--- config.mk ---
export PLATFORM = asap7
export DESIGN_NAME = serial_subtractor
export DESIGN_NICKNAME = d
export VERILOG_FILES = /design/src/rtl/serial_sub_pkg.sv /design/src/rtl/full_subtractor_cell.sv /design/src/rtl/serial_subtractor.sv
export SDC_FILE = /design/constraint.sdc
export NUM_CORES = 1
export LEC_CHECK = 0
export BUFFER_PORTS_ARGS = -buffer_cell BUFx2_ASAP7_75t_R
export CAP_MARGIN = 25
export CORE_ASPECT_RATIO = 0.6
export CORE_UTILIZATION = 55
export CORNER = BC
export CTS_BUF_LIST = BUFx8_ASAP7_75t_R
export DETAILED_ROUTE_END_ITERATION = 10
export PLACE_DENSITY = 0.79
export SYNTH_ARGS = -nofsm -noshare
export SYNTH_HDL_FRONTEND = slang
export SYNTH_SLANG_ARGS = --single-unit
--- constraint.sdc ---
# times in ps, capacitances in fF
create_clock -name clk -period 280 [get_ports clk]
set_input_delay 14 -clock clk [delete_from_list [all_inputs] [get_ports clk]]
set_output_delay 14 -clock clk [all_outputs]
set_load 1 [all_outputs]
--- src/rtl/serial_sub_pkg.sv ---
// -----------------------------------------------------------------------------
// serial_sub_pkg
// Shared types and helpers for the bit-serial subtractor.
//   state_t   : FSM state encoding (IDLE, SHIFT, DONE), 2-bit logic enum
//   cnt_width : width of the bit counter needed to count 0 .. w-1
// -----------------------------------------------------------------------------
package serial_sub_pkg;

  typedef enum logic [1:0] {
    IDLE  = 2'd0,
    SHIFT = 2'd1,
    DONE  = 2'd2
  } state_t;

  // $clog2(1) is 0, so never return less than one bit.
  function automatic int cnt_width(input int w);
    return (w <= 2) ? 1 : $clog2(w);
  endfunction

endpackage

--- src/rtl/full_subtractor_cell.sv ---
// -----------------------------------------------------------------------------
// full_subtractor_cell
// One-bit full subtractor: computes x - y - bin.
//   x    : minuend bit
//   y    : subtrahend bit
//   bin  : borrow in from the less significant bit
//   d    : difference bit
//   bout : borrow out to the more significant bit
// -----------------------------------------------------------------------------
module full_subtractor_cell (
  input  logic x,
  input  logic y,
  input  logic bin,
  output logic d,
  output logic bout
);

  assign d    = x ^ y ^ bin;
  // Borrow when y exceeds x outright, or when x == y and a borrow is pending.
  assign bout = (~x & y) | (~(x ^ y) & bin);

endmodule

--- src/rtl/serial_subtractor.sv ---
// -----------------------------------------------------------------------------
// serial_subtractor
// Bit-serial unsigned subtractor, diff = a - b, one bit per clock, LSB first,
// through a single full_subtractor_cell and a borrow flip-flop.
//
// Handshakes: a transfer happens on a rising edge where valid && ready are
// both 1. Input side: in_valid/in_ready qualify a/b. Output side:
// out_valid/out_ready qualify diff/borrow, which stay stable while
// out_valid && !out_ready.
//
// Ports:
//   clk, rst_n    : clock, asynchronous active-low reset
//   in_valid      : a/b valid          in_ready  : operands can be accepted
//   a, b          : W-bit unsigned minuend / subtrahend
//   out_valid     : diff/borrow valid  out_ready : consumer takes result
//   diff          : a - b modulo 2^W   borrow    : 1 when a < b
//   o_dbg_state   : current FSM state (state_t encoding) for observation
//
// Optional build macro SERIAL_SUB_SAT_EN: when defined, a result with
// borrow = 1 presents diff as all zeros (saturating subtract).
// -----------------------------------------------------------------------------
module serial_subtractor
  import serial_sub_pkg::*;
#(
  parameter int W = 8
) (
  input  logic         clk,
  input  logic         rst_n,
  input  logic         in_valid,
  output logic         in_ready,
  input  logic [W-1:0] a,
  input  logic [W-1:0] b,
  output logic         out_valid,
  input  logic         out_ready,
  output logic [W-1:0] diff,
  output logic         borrow,
  output logic [1:0]   o_dbg_state
);

  localparam int CW = cnt_width(W);

  state_t         r_state;
  state_t         w_next_state;

  logic [W-1:0]   r_a_sh;
  logic [W-1:0]   r_b_sh;
  logic [W-1:0]   r_res;
  logic [W-1:0]   r_diff;
  logic [CW-1:0]  r_cnt;
  logic           r_bff;
  logic           r_borrow;

  logic           w_d;
  logic           w_bout;
  logic           w_last;
  logic [W-1:0]   w_res_next;

  full_subtractor_cell u_cell (
    .x    (r_a_sh[0]),
    .y    (r_b_sh[0]),
    .bin  (r_bff),
    .d    (w_d),
    .bout (w_bout)
  );

  assign w_last     = (r_cnt == CW'(W - 1));
  // New difference bit enters at the MSB; after W shifts the LSB of the
  // result has travelled down to bit 0.
  assign w_res_next = {w_d, {(W-1){1'b0}}} | (r_res >> 1);

  // ---------------------------------------------------------------------------
  // FSM state register
  // ---------------------------------------------------------------------------
  always_ff @(posedge clk or negedge rst_n) begin
    if (!rst_n) begin
      r_state <= IDLE;
    end else begin
      r_state <= w_next_state;
    end
  end

  // ---------------------------------------------------------------------------
  // FSM next state and handshake outputs
  // ---------------------------------------------------------------------------
  always_comb begin
    w_next_state = r_state;
    in_ready     = 1'b0;
    out_valid    = 1'b0;
    case (r_state)
      IDLE: begin
        in_ready = 1'b1;
        if (in_valid) begin
          w_next_state = SHIFT;
        end
      end
      SHIFT: begin
        if (w_last) begin
          w_next_state = DONE;
        end
      end
      DONE: begin
        out_valid = 1'b1;
        if (out_ready) begin
          w_next_state = IDLE;
        end
      end
      default: begin
        w_next_state = IDLE;
      end
    endcase
  end

  // ---------------------------------------------------------------------------
  // Datapath: operand shifters, result shifter, borrow flop, counter.
  // diff/borrow are separate registers loaded on the last SHIFT cycle so they
  // keep the previous result through IDLE and the next SHIFT.
  // ---------------------------------------------------------------------------
  always_ff @(posedge clk or negedge rst_n) begin
    if (!rst_n) begin
      r_a_sh   <= '0;
      r_b_sh   <= '0;
      r_res    <= '0;
      r_diff   <= '0;
      r_cnt    <= '0;
      r_bff    <= 1'b0;
      r_borrow <= 1'b0;
    end else begin
      case (r_state)
        IDLE: begin
          if (in_valid) begin
            r_a_sh <= a;
            r_b_sh <= b;
            r_cnt  <= '0;
            r_bff  <= 1'b0;
          end
        end
        SHIFT: begin
          r_a_sh <= r_a_sh >> 1;
          r_b_sh <= r_b_sh >> 1;
          r_res  <= w_res_next;
          r_bff  <= w_bout;
          r_cnt  <= r_cnt + 1'b1;
          if (w_last) begin
`ifdef SERIAL_SUB_SAT_EN
            r_diff <= w_bout ? '0 : w_res_next;
`else
            r_diff <= w_res_next;
`endif
            r_borrow <= w_bout;
          end
        end
        default: begin
        end
      endcase
    end
  end

  assign diff        = r_diff;
  assign borrow      = r_borrow;
  assign o_dbg_state = r_state;

endmodule

## Word-level counts from Yosys, hierarchy flattened

Index checks and enable logic that the tools add are counted.

| storage, ports and cells | value |
|---|---|
| register bits after elaboration | 39 |
| output and inout bits | 13 |

| cells by class | value |
|---|---|
| $add $sub $neg | 1 |
| equal/unequal tests | 6 |
| muxes and demuxes | 14 |
| bitwise gates (word level) | 8 |
| reduce and logical (&&, ||, !) cells | 5 |

Operator list:

| cell | number |
|---|---|
| case mux 8 bit (2 select lines) | 2 |
| 2-to-1 mux 8 bit | 2 |
| bitwise OR 8 x 7 -> 8 bit | 1 |
| 2-to-1 mux 2 bit | 3 |
| inequality test 2 bit (second input constant) | 3 |
| case mux 2 bit (3 select lines) | 1 |
| case mux 3 bit (2 select lines) | 1 |
| AND reduction 2 bit | 2 |
| adder 3 x 1 -> 3 bit (second input constant) | 1 |
| equality test 3 bit (second input constant) | 1 |
| 2-to-1 mux 1 bit | 3 |
| 2-to-1 mux 3 bit | 1 |
| AND reduction 3 bit | 1 |
| AND 1 bit | 2 |
| equality test 2 x 1 -> 1 bit (second input constant) | 1 |
| equality test 2 bit (second input constant) | 1 |
| logical NOT 2 bit | 1 |
| NOT 1 bit | 2 |
| case mux 1 bit (2 select lines) | 1 |
| nonzero test 2 bit | 1 |
| XOR 1 bit | 2 |
| bitwise OR 1 bit | 1 |

## Longest topological paths before layout

Gate-level depths: netlist of the first run.

| depth | value |
|---|---|
| word-level depth | 5 |
| gate-level depth with buffers | 6 |
| gate-level depth less buffers | 4 |

## Hierarchy

A second synthesis of the first run with hierarchy kept.

| second synthesis, totals | value |
|---|---|
| cells, all modules | 190 |
| area total of the unflattened synthesis | 27.877 µm² |

By module, submodules not included:

| module | instances | cells each | area each (µm²) | seq. area each (µm²) |
|---|---|---|---|---|
| serial_subtractor | 1 | 187 | 27.527 | 14.405 |
| full_subtractor_cell | 1 | 3 | 0.350 | 0.000 |

## Least setup slack after synthesis of the first run

OpenSTA, ideal clock, no wires.

| timing path | value |
|---|---|
| path type | register to register |
| start point | register r_state[0], in the netlist o_dbg_state[0] |
| end point | register r_borrow, in the netlist borrow |
| library setup time | 14.6 ps |
| arrival time | 148.4 ps |
| required time | 265.4 ps |
| setup slack | 117.0 ps |
| cell stages (with the launch flop) | 6 |
| buffers on the path | 2 |
| clock period less this slack | 163.0 ps |
| cell sequence | DFFASRHQNx1 > BUFx6f > OR4x2 > NOR2x2 > BUFx6f > OA21x2 |

| between the ends | value |
|---|---|
| longest elaborated chain between the ends | 2 |

Ends and longest elaborated chain:

| element | line | text |
|---|---|---|
| start: declaration | serial_subtractor.sv:42 | `state_t r_state;` |
| start signal: assignment | serial_subtractor.sv:78 | `r_state <= w_next_state;` |
| equality test 2 x 1 -> 1 bit | serial_subtractor.sv:128 | `case (r_state)` |
| AND reduction 2 bit (no source line) | - |  |
| end signal: assignment | serial_subtractor.sv:149 | `r_borrow <= w_bout;` |
| end: declaration | serial_subtractor.sv:51 | `logic r_borrow;` |

Every way passes these cells.
A chain may end at the register's enable or synchronous reset.

## Worst setup path after layout of the first run

| timing path | value |
|---|---|
| start point | register r_state[0], in the netlist o_dbg_state[0] |
| end point | register r_b_sh[7] |

| between the ends | value |
|---|---|
| longest elaborated chain between the ends | 3 |
| elaborated cells between the ends (all ways) | 6 |

Ends and longest elaborated chain:

| element | line | text |
|---|---|---|
| equality test 2 x 1 -> 1 bit / logical NOT 2 bit (equally long branches) | serial_subtractor.sv:128 |  |
| nonzero test 2 bit (no source line) / inequality test 2 bit (equally long branches) | - |  |
| AND reduction 2 bit (no source line) | - |  |
| end signal: assignment | serial_subtractor.sv:139 | `r_b_sh <= r_b_sh >> 1;` |
| end: declaration | serial_subtractor.sv:46 | `logic [W-1:0] r_b_sh;` |

Several ways; a longest one is shown, not always the timed one.

==> results of run 1 <==
sequential cells by signal, summed over array words and instances (netlist names):
name,cells
diff,8
r_a_sh,8
r_b_sh,8
r_res,7
r_cnt,3
o_dbg_state,2
borrow,1
r_bff,1
critical path, stage by stage (launching register included):
cell and delay (ps):
DFFASRHQNx1_ASAP7_75t_R 64, INVx2_ASAP7_75t_R 28, OAI21x1_ASAP7_75t_R 21, BUFx3_ASAP7_75t_R 31, AO32x1_ASAP7_75t_R 25, BUFx2_ASAP7_75t_R 13
power by group through the flow:
stage	Clock [mW]	Sequential, mW	Combinational, mW
final	0.173	0.445	0.526
after global routing	0.181	0.452	0.552
after CTS	0.174	0.446	0.528
after detailed placement	0	0.450	0.524
after global placement	0	0.447	0.518
after floorplan	0	0.428	0.479
Yosys cell counts (all sizes together) (2+ instances only):
cell type,number
AND2,5
AND3,7
AO21,7
AO32,2
AOI21,19
BUF,10
DFFASRHQN,38
INV,31
NAND2,10
NOR2,3
OA21,11
OA211,13
OAI21,4
OR3,13
OR4,2
cells by family (layout without fill, tap and decap cells):
| family | after synthesis | in the layout | synth area share |
|---|---|---|---|
| buffers and inverters | 41 | 79 | 0.08675 |
| DFF | 38 | 38 | 0.5323 |
| AOI/OAI and AO/OA | 57 | 57 | 0.2333 |
| other | 1 | 38 | 0.001616 |
| adders and majority gates | 1 | 1 | 0.007543 |
| and+or+nand+nor | 41 | 41 | 0.1385 |
what timing repair did:
item                                   in CTS  in global routing
gates resized for setup                     0                  0
endpoints found under the hold margin       3                  0
hold buffers                                5                  0
metal layers:
layer | up-vias | routed length (µm) | share of wire | global-route usage
M1 | 701 | - | - | -
M2 | 995 | 174 | 0.38 | 0.1850
M3 | 141 | 204 | 0.45 | 0.1214
M4 | 24 | 57 | 0.12 | 0.02965
M5 | 0 | 21 | 0.046 | 0.02744
M6 | 0 | 0 | 0 | 0
M7 | - | 0 | 0 | 0
final timing paths:
path | depth (start not counted) | to | start | slack, ps
max | 5 | r_b_sh[7]$_DFFE_PN0P_ | o_dbg_state[0]$_DFFE_PN0P_ | 83
min | 1 | diff[3]$_DFFE_PN0P_ | rst_n | -5
max reg2reg | 5 | r_b_sh[7]$_DFFE_PN0P_ | o_dbg_state[0]$_DFFE_PN0P_ | 83
min reg2reg | 1 | r_a_sh[4]$_DFFE_PN0P_ | r_a_sh[4]$_DFFE_PN0P_ | 40
max in group asynchronous | 1 | r_a_sh[0]$_DFFE_PN0P_ | rst_n | 256
min in group clk | 3 | r_a_sh[2]$_DFFE_PN0P_ | a[2] | 4
final cells by class:
type	count	area, µm²	area share
Inverter	31	1.385	0.04200
Sequential cell	38	14.41	0.4368
Tap cell	38	1.108	0.03360
Tie cell	38	1.662	0.05040
Multi-Input combinational cell	99	10.26	0.3112
Clock buffer	6	1.050	0.03183
Clock inverter	2	0.1458	0.004421
Timing Repair Buffer	40	2.960	0.08974
through the flow:
step	power, mW	cell area [µm²]
after global routing	1.185	32.98
after CTS	1.147	32.98
after global placement	0.9652	31.42
after detailed placement	0.9734	31.42
final	1.144	32.98
after floorplan	0.9067	28.68
==> impl_metrics.env, run 1 <==
export IMPL_sequentialPowerShare=0.389
export IMPL_maxClockFrequency_mhz=5083
export IMPL_synth_warning_count=1
export IMPL_synthDominantAreaCellType="DFFASRHQNx1_ASAP7_75t_R"
export IMPL_fp_dieH_um=7.433
export IMPL_routed_via_count=1861
export IMPL_io_buffer_count=32
export IMPL_viasPerCell=6.373
export IMPL_p_switching_mw=0.4192
export IMPL_power_report_internal_total_mw=0.7252
export IMPL_irDropWorstVdd_mv=10.16
export IMPL_max_cap_viol_count=0
export IMPL_postSynthRegisterBits=38
export IMPL_clk_path_buf_depth=2
export IMPL_timing_final_crit_period_ps=196.7
export IMPL_grt_max_degree=39
export IMPL_setup_repair_after_global_routing_missed_its_margin="no"
export IMPL_post_synthesis_instance_area_um2=27.06
export IMPL_yosysTopAreaCellShare=0.5323
export IMPL_dpl_hpwl_um=336.6
export IMPL_post_route_hold_slack_ps=-5.393
export IMPL_cp_required_ps=304
export IMPL_cellPowerDensity_nw_per_um2=34700
export IMPL_highest_fanout_seen_on_the_critical_path=15
export IMPL_timing_max_slew_rel_slack=0.6072
export IMPL_die_area_um2=82.17
export IMPL_syn_instance_count=179
export IMPL_drtAntennaViolNets=0
export IMPL_end_kind="flip-flop"
export IMPL_cts_inserted_buffers=5
export IMPL_combinationalPowerShare=0.460
export IMPL_global_placement_routability_congestion=0.5124
export IMPL_grt_pass1_vias=1727
export IMPL_std_cell_rows=19
export IMPL_synth_yosys_seq_area_share=0.5323
export IMPL_synth_area_top_cells="DFFASRHQNx1_ASAP7_75t_R, AOI21x1_ASAP7_75t_R, OA211x2_ASAP7_75t_R, INVx1_ASAP7_75t_R, OR3x1_ASAP7_75t_R"
export IMPL_final_cells=292
export IMPL_wl_um=457
export IMPL_setup_total_negative_slack_ps=0
export IMPL_postCtsSetupRepairBufs=0
export IMPL_worstSetupStartpointType="flip-flop"
export IMPL_failed_checks="hold timing"
export IMPL_chipWidth_um=11.06
export IMPL_commonest_cells_after_routing_fill_and_taps_aside="DFFASRHQNx1_ASAP7_75t_R, TIEHIx1_ASAP7_75t_R, BUFx2_ASAP7_75t_R"
export IMPL_placed_cells=279
export IMPL_maxSlewViolCount=0
export IMPL_clock_sinks=38
export IMPL_first_iter_violations=57
export IMPL_synth_cell_types=26
export IMPL_drc=0
export IMPL_finalClockSkew_ps=1.980
export IMPL_flow_area_growth_from_synthesis_pct=21.88
export IMPL_dominantRegCellSynth="DFFASRHQNx1_ASAP7_75t_R"
export IMPL_clock_latency_ps=37
export IMPL_share_of_layout_cells_above_drive_strength_1=0.3268
export IMPL_worstSetupPathType="flip-flop to flip-flop"
export IMPL_n_fill_cell=249
export IMPL_core_region_area_um2=46.26
export IMPL_final_hold_viol_count=12
export IMPL_min_path_type="input pin to async pin"
export IMPL_all_layer_gr_usage=0.07288
export IMPL_clkTransAtPathRegs_ps=13
export IMPL_io_pin_count=33
export IMPL_post_route_period_util=0.7026
export IMPL_power_leakage_nw=14.97
export IMPL_post_place_ws_ps=87.78
export IMPL_detailedRoute_firstPassIterationCount=2
export IMPL_power_share_clock=0.151
export IMPL_utilization=0.7129
export IMPL_global_route_wire_length_before_repair_um=779
export IMPL_synth_async_reset_ratio=1.000
export IMPL_setup_ws_ps=83.28
export IMPL_buffer_type_at_the_clock_tree_root="BUFx8_ASAP7_75t_R"
export IMPL_status="finished, violations left"
export IMPL_avgSynthCellArea_um2=0.1512
export IMPL_switching_share=0.3663
export IMPL_post_detailed_route_wirelength_per_cell_um=1.565
export IMPL_diodes=0
export IMPL_timing_worst_slew_pin_value_ps=125.7
export IMPL_floorplan_initialDensity=0.5849
export IMPL_tritoncts="done"
export IMPL_grt_overflow=0
export IMPL_ctsHtreeMaxLevel=2
export IMPL_finish_net_count=274
export IMPL_finalSetupViolCount=0
export IMPL_worst_endpoint_arrival_ps=220
Power figures use the tool's default switching activity.
==> inputs of run 2 (changes only) <==
Settings changed: CORE_UTILIZATION 55 to 53, PLACE_DENSITY 0.79 to 0.8.
Clock period 280 ps to 180 ps, I/O delays scaled along.
==> impl_metrics.env, run 2 (synthesized netlist as in run 1, its figures left out) <==
export IMPL_seqCellArea_um2=14.41
export IMPL_diodes=0
export IMPL_finish_net_count=296
export IMPL_die_area_um2=84.56
export IMPL_clkTransAtPathRegs_ps=12
export IMPL_clk_path_buf_depth=2
export IMPL_grt_max_degree=39
export IMPL_detailedRoute_firstPassIterationCount=4
export IMPL_min_path_type="input pin to flip-flop"
export IMPL_end_kind="flip-flop"
export IMPL_power_leakage_nw=16.43
export IMPL_cts_inserted_buffers=5
export IMPL_post_place_ws_ps=16.21
export IMPL_buffer_type_at_the_clock_tree_root="BUFx8_ASAP7_75t_R"
export IMPL_setup_repair_after_global_routing_missed_its_margin="no"
export IMPL_worstSetupPathType="flip-flop to flip-flop"
export IMPL_timing_final_crit_period_ps=167.8
export IMPL_io_buffer_count=32
export IMPL_floorplan_initialDensity=0.5459
export IMPL_finalSetupViolCount=0
export IMPL_first_iter_violations=47
export IMPL_highest_fanout_seen_on_the_critical_path=18
export IMPL_core_region_area_um2=49.57
export IMPL_viasPerCell=6.104
export IMPL_global_route_wire_length_before_repair_um=809
export IMPL_chipWidth_um=11.22
export IMPL_n_fill_cell=286
export IMPL_post_route_hold_slack_ps=-0.008171
export IMPL_layout_cells_most_common="BUFx2_ASAP7_75t_R"
export IMPL_cellPowerDensity_nw_per_um2=52490
export IMPL_irDropWorstVdd_mv=16.04
export IMPL_dpl_hpwl_um=344.7
export IMPL_post_detailed_route_wirelength_per_cell_um=1.522
export IMPL_post_route_period_util=0.9322
export IMPL_timing_worst_slew_pin_value_ps=131.4
export IMPL_drc=0
export IMPL_worst_endpoint_arrival_ps=189
export IMPL_worstSetupStartpointType="flip-flop"
export IMPL_final_cells=316
export IMPL_share_of_layout_cells_above_drive_strength_1=0.3804
export IMPL_setup_total_negative_slack_ps=0
export IMPL_maxClockFrequency_mhz=5960
export IMPL_clock_latency_ps=36
export IMPL_placed_cells=288
export IMPL_commonest_cells_after_routing_fill_and_taps_aside="BUFx2_ASAP7_75t_R, DFFASRHQNx1_ASAP7_75t_R, TIEHIx1_ASAP7_75t_R"
export IMPL_multi_input_area_um2=10.26
export IMPL_routed_via_count=1929
export IMPL_failed_checks="hold timing"
export IMPL_grt_pass1_vias=1809
export IMPL_wl_um=481
export IMPL_finalClockSkew_ps=1.517
export IMPL_cts_repair_resized=0
export IMPL_flow_area_growth_from_synthesis_pct=28.83
export IMPL_global_placement_routability_congestion=0.4926
export IMPL_report_power_total_mw=1.830
export IMPL_status="finished, violations left"
export IMPL_std_cell_rows=20
export IMPL_cp_required_ps=201
export IMPL_timing_max_slew_rel_slack=0.5892
export IMPL_maxSlewViolCount=0
export IMPL_tritoncts="done"
export IMPL_ctsHtreeMaxLevel=2
export IMPL_setup_ws_ps=12.21
export IMPL_final_hold_viol_count=1
export IMPL_grt_overflow=0
export IMPL_all_layer_gr_usage=0.07518
export IMPL_max_cap_viol_count=0
export IMPL_clock_sinks=38
export IMPL_io_pin_count=33
export IMPL_fp_dieH_um=7.534
export IMPL_drtAntennaViolNets=0
==> run 2: changes by cell type in the layout (fill, tap and decap cells not counted), sizes merged <==
cell  previous run  this run
BUF             46        68
==> run 2: repair_timing <==
action,CTS,global route
hold endpoints to repair,52,1
hold buffers,19,1
setup buffers,0,0
==> run 2: final timing paths <==
path | startpoint | endpoint | slack [ps] | cells past startpoint
max in group asynchronous | rst_n | diff[5]$_DFFE_PN0P_ | 148 | 2
min in group asynchronous | rst_n | diff[2]$_DFFE_PN0P_ | 0.2 | 2
setup / recovery | o_dbg_state[1]$_DFFE_PN0P_ | r_b_sh[2]$_DFFE_PN0P_ | 12 | 4
setup reg to reg | o_dbg_state[1]$_DFFE_PN0P_ | r_b_sh[2]$_DFFE_PN0P_ | 12 | 4
hold reg to reg | r_a_sh[5]$_DFFE_PN0P_ | r_a_sh[5]$_DFFE_PN0P_ | 39 | 1
hold / removal | a[6] | r_a_sh[6]$_DFFE_PN0P_ | -0.008 | 4
==> run 2: metal layers <==
| layer | share of wire | vias to the layer above | track usage | wire length, µm |
|---|---|---|---|---|
| M5 | 0.035 | 0 | 0.02553 | 17 |
| M6 | 0 | 0 | 0 | 0 |
| M1 | - | 745 | - | - |
| M3 | 0.47 | 118 | 0.1325 | 228 |
| M4 | 0.11 | 25 | 0.03425 | 54 |
| M7 | 0 | - | 0 | 0 |
| M2 | 0.38 | 1041 | 0.1820 | 181 |
==> run 2: final cells by class <==
class	instances	area share
multi-input cells	99	0.2944
well taps	40	0.03346
clock inverters	2	0.004182
repair buffers	62	0.1372
tie cells	38	0.04768
inverters	31	0.03973
flip-flops and latches	38	0.4132
clock buffers	6	0.03011
==> run 2: power breakdown <==
group          switching, mW  internal [mW]
combinational          0.433          0.454
clock                  0.114          0.156
sequential             0.118          0.555
total                  0.665           1.16
==> run 2: per-stage QoR <==
step / utilization / cell area [µm²]
3_3_place_gp: 0.6497 / 32.21
6_report: 0.7032 / 34.86
3_5_place_dp: 0.6497 / 32.21
2_1_floorplan: - / 28.68
5_1_grt: 0.7032 / 34.86
4_1_cts: 0.7018 / 34.79
==> run 2: worst max-delay path, cell delays in order, from the launching register on <==
cell and delay, ps:
DFFASRHQNx1_ASAP7_75t_R 48, BUFx6f_ASAP7_75t_R 22, OA21x2_ASAP7_75t_R 28, OA211x2_ASAP7_75t_R 40
AOI21x1_ASAP7_75t_R 11
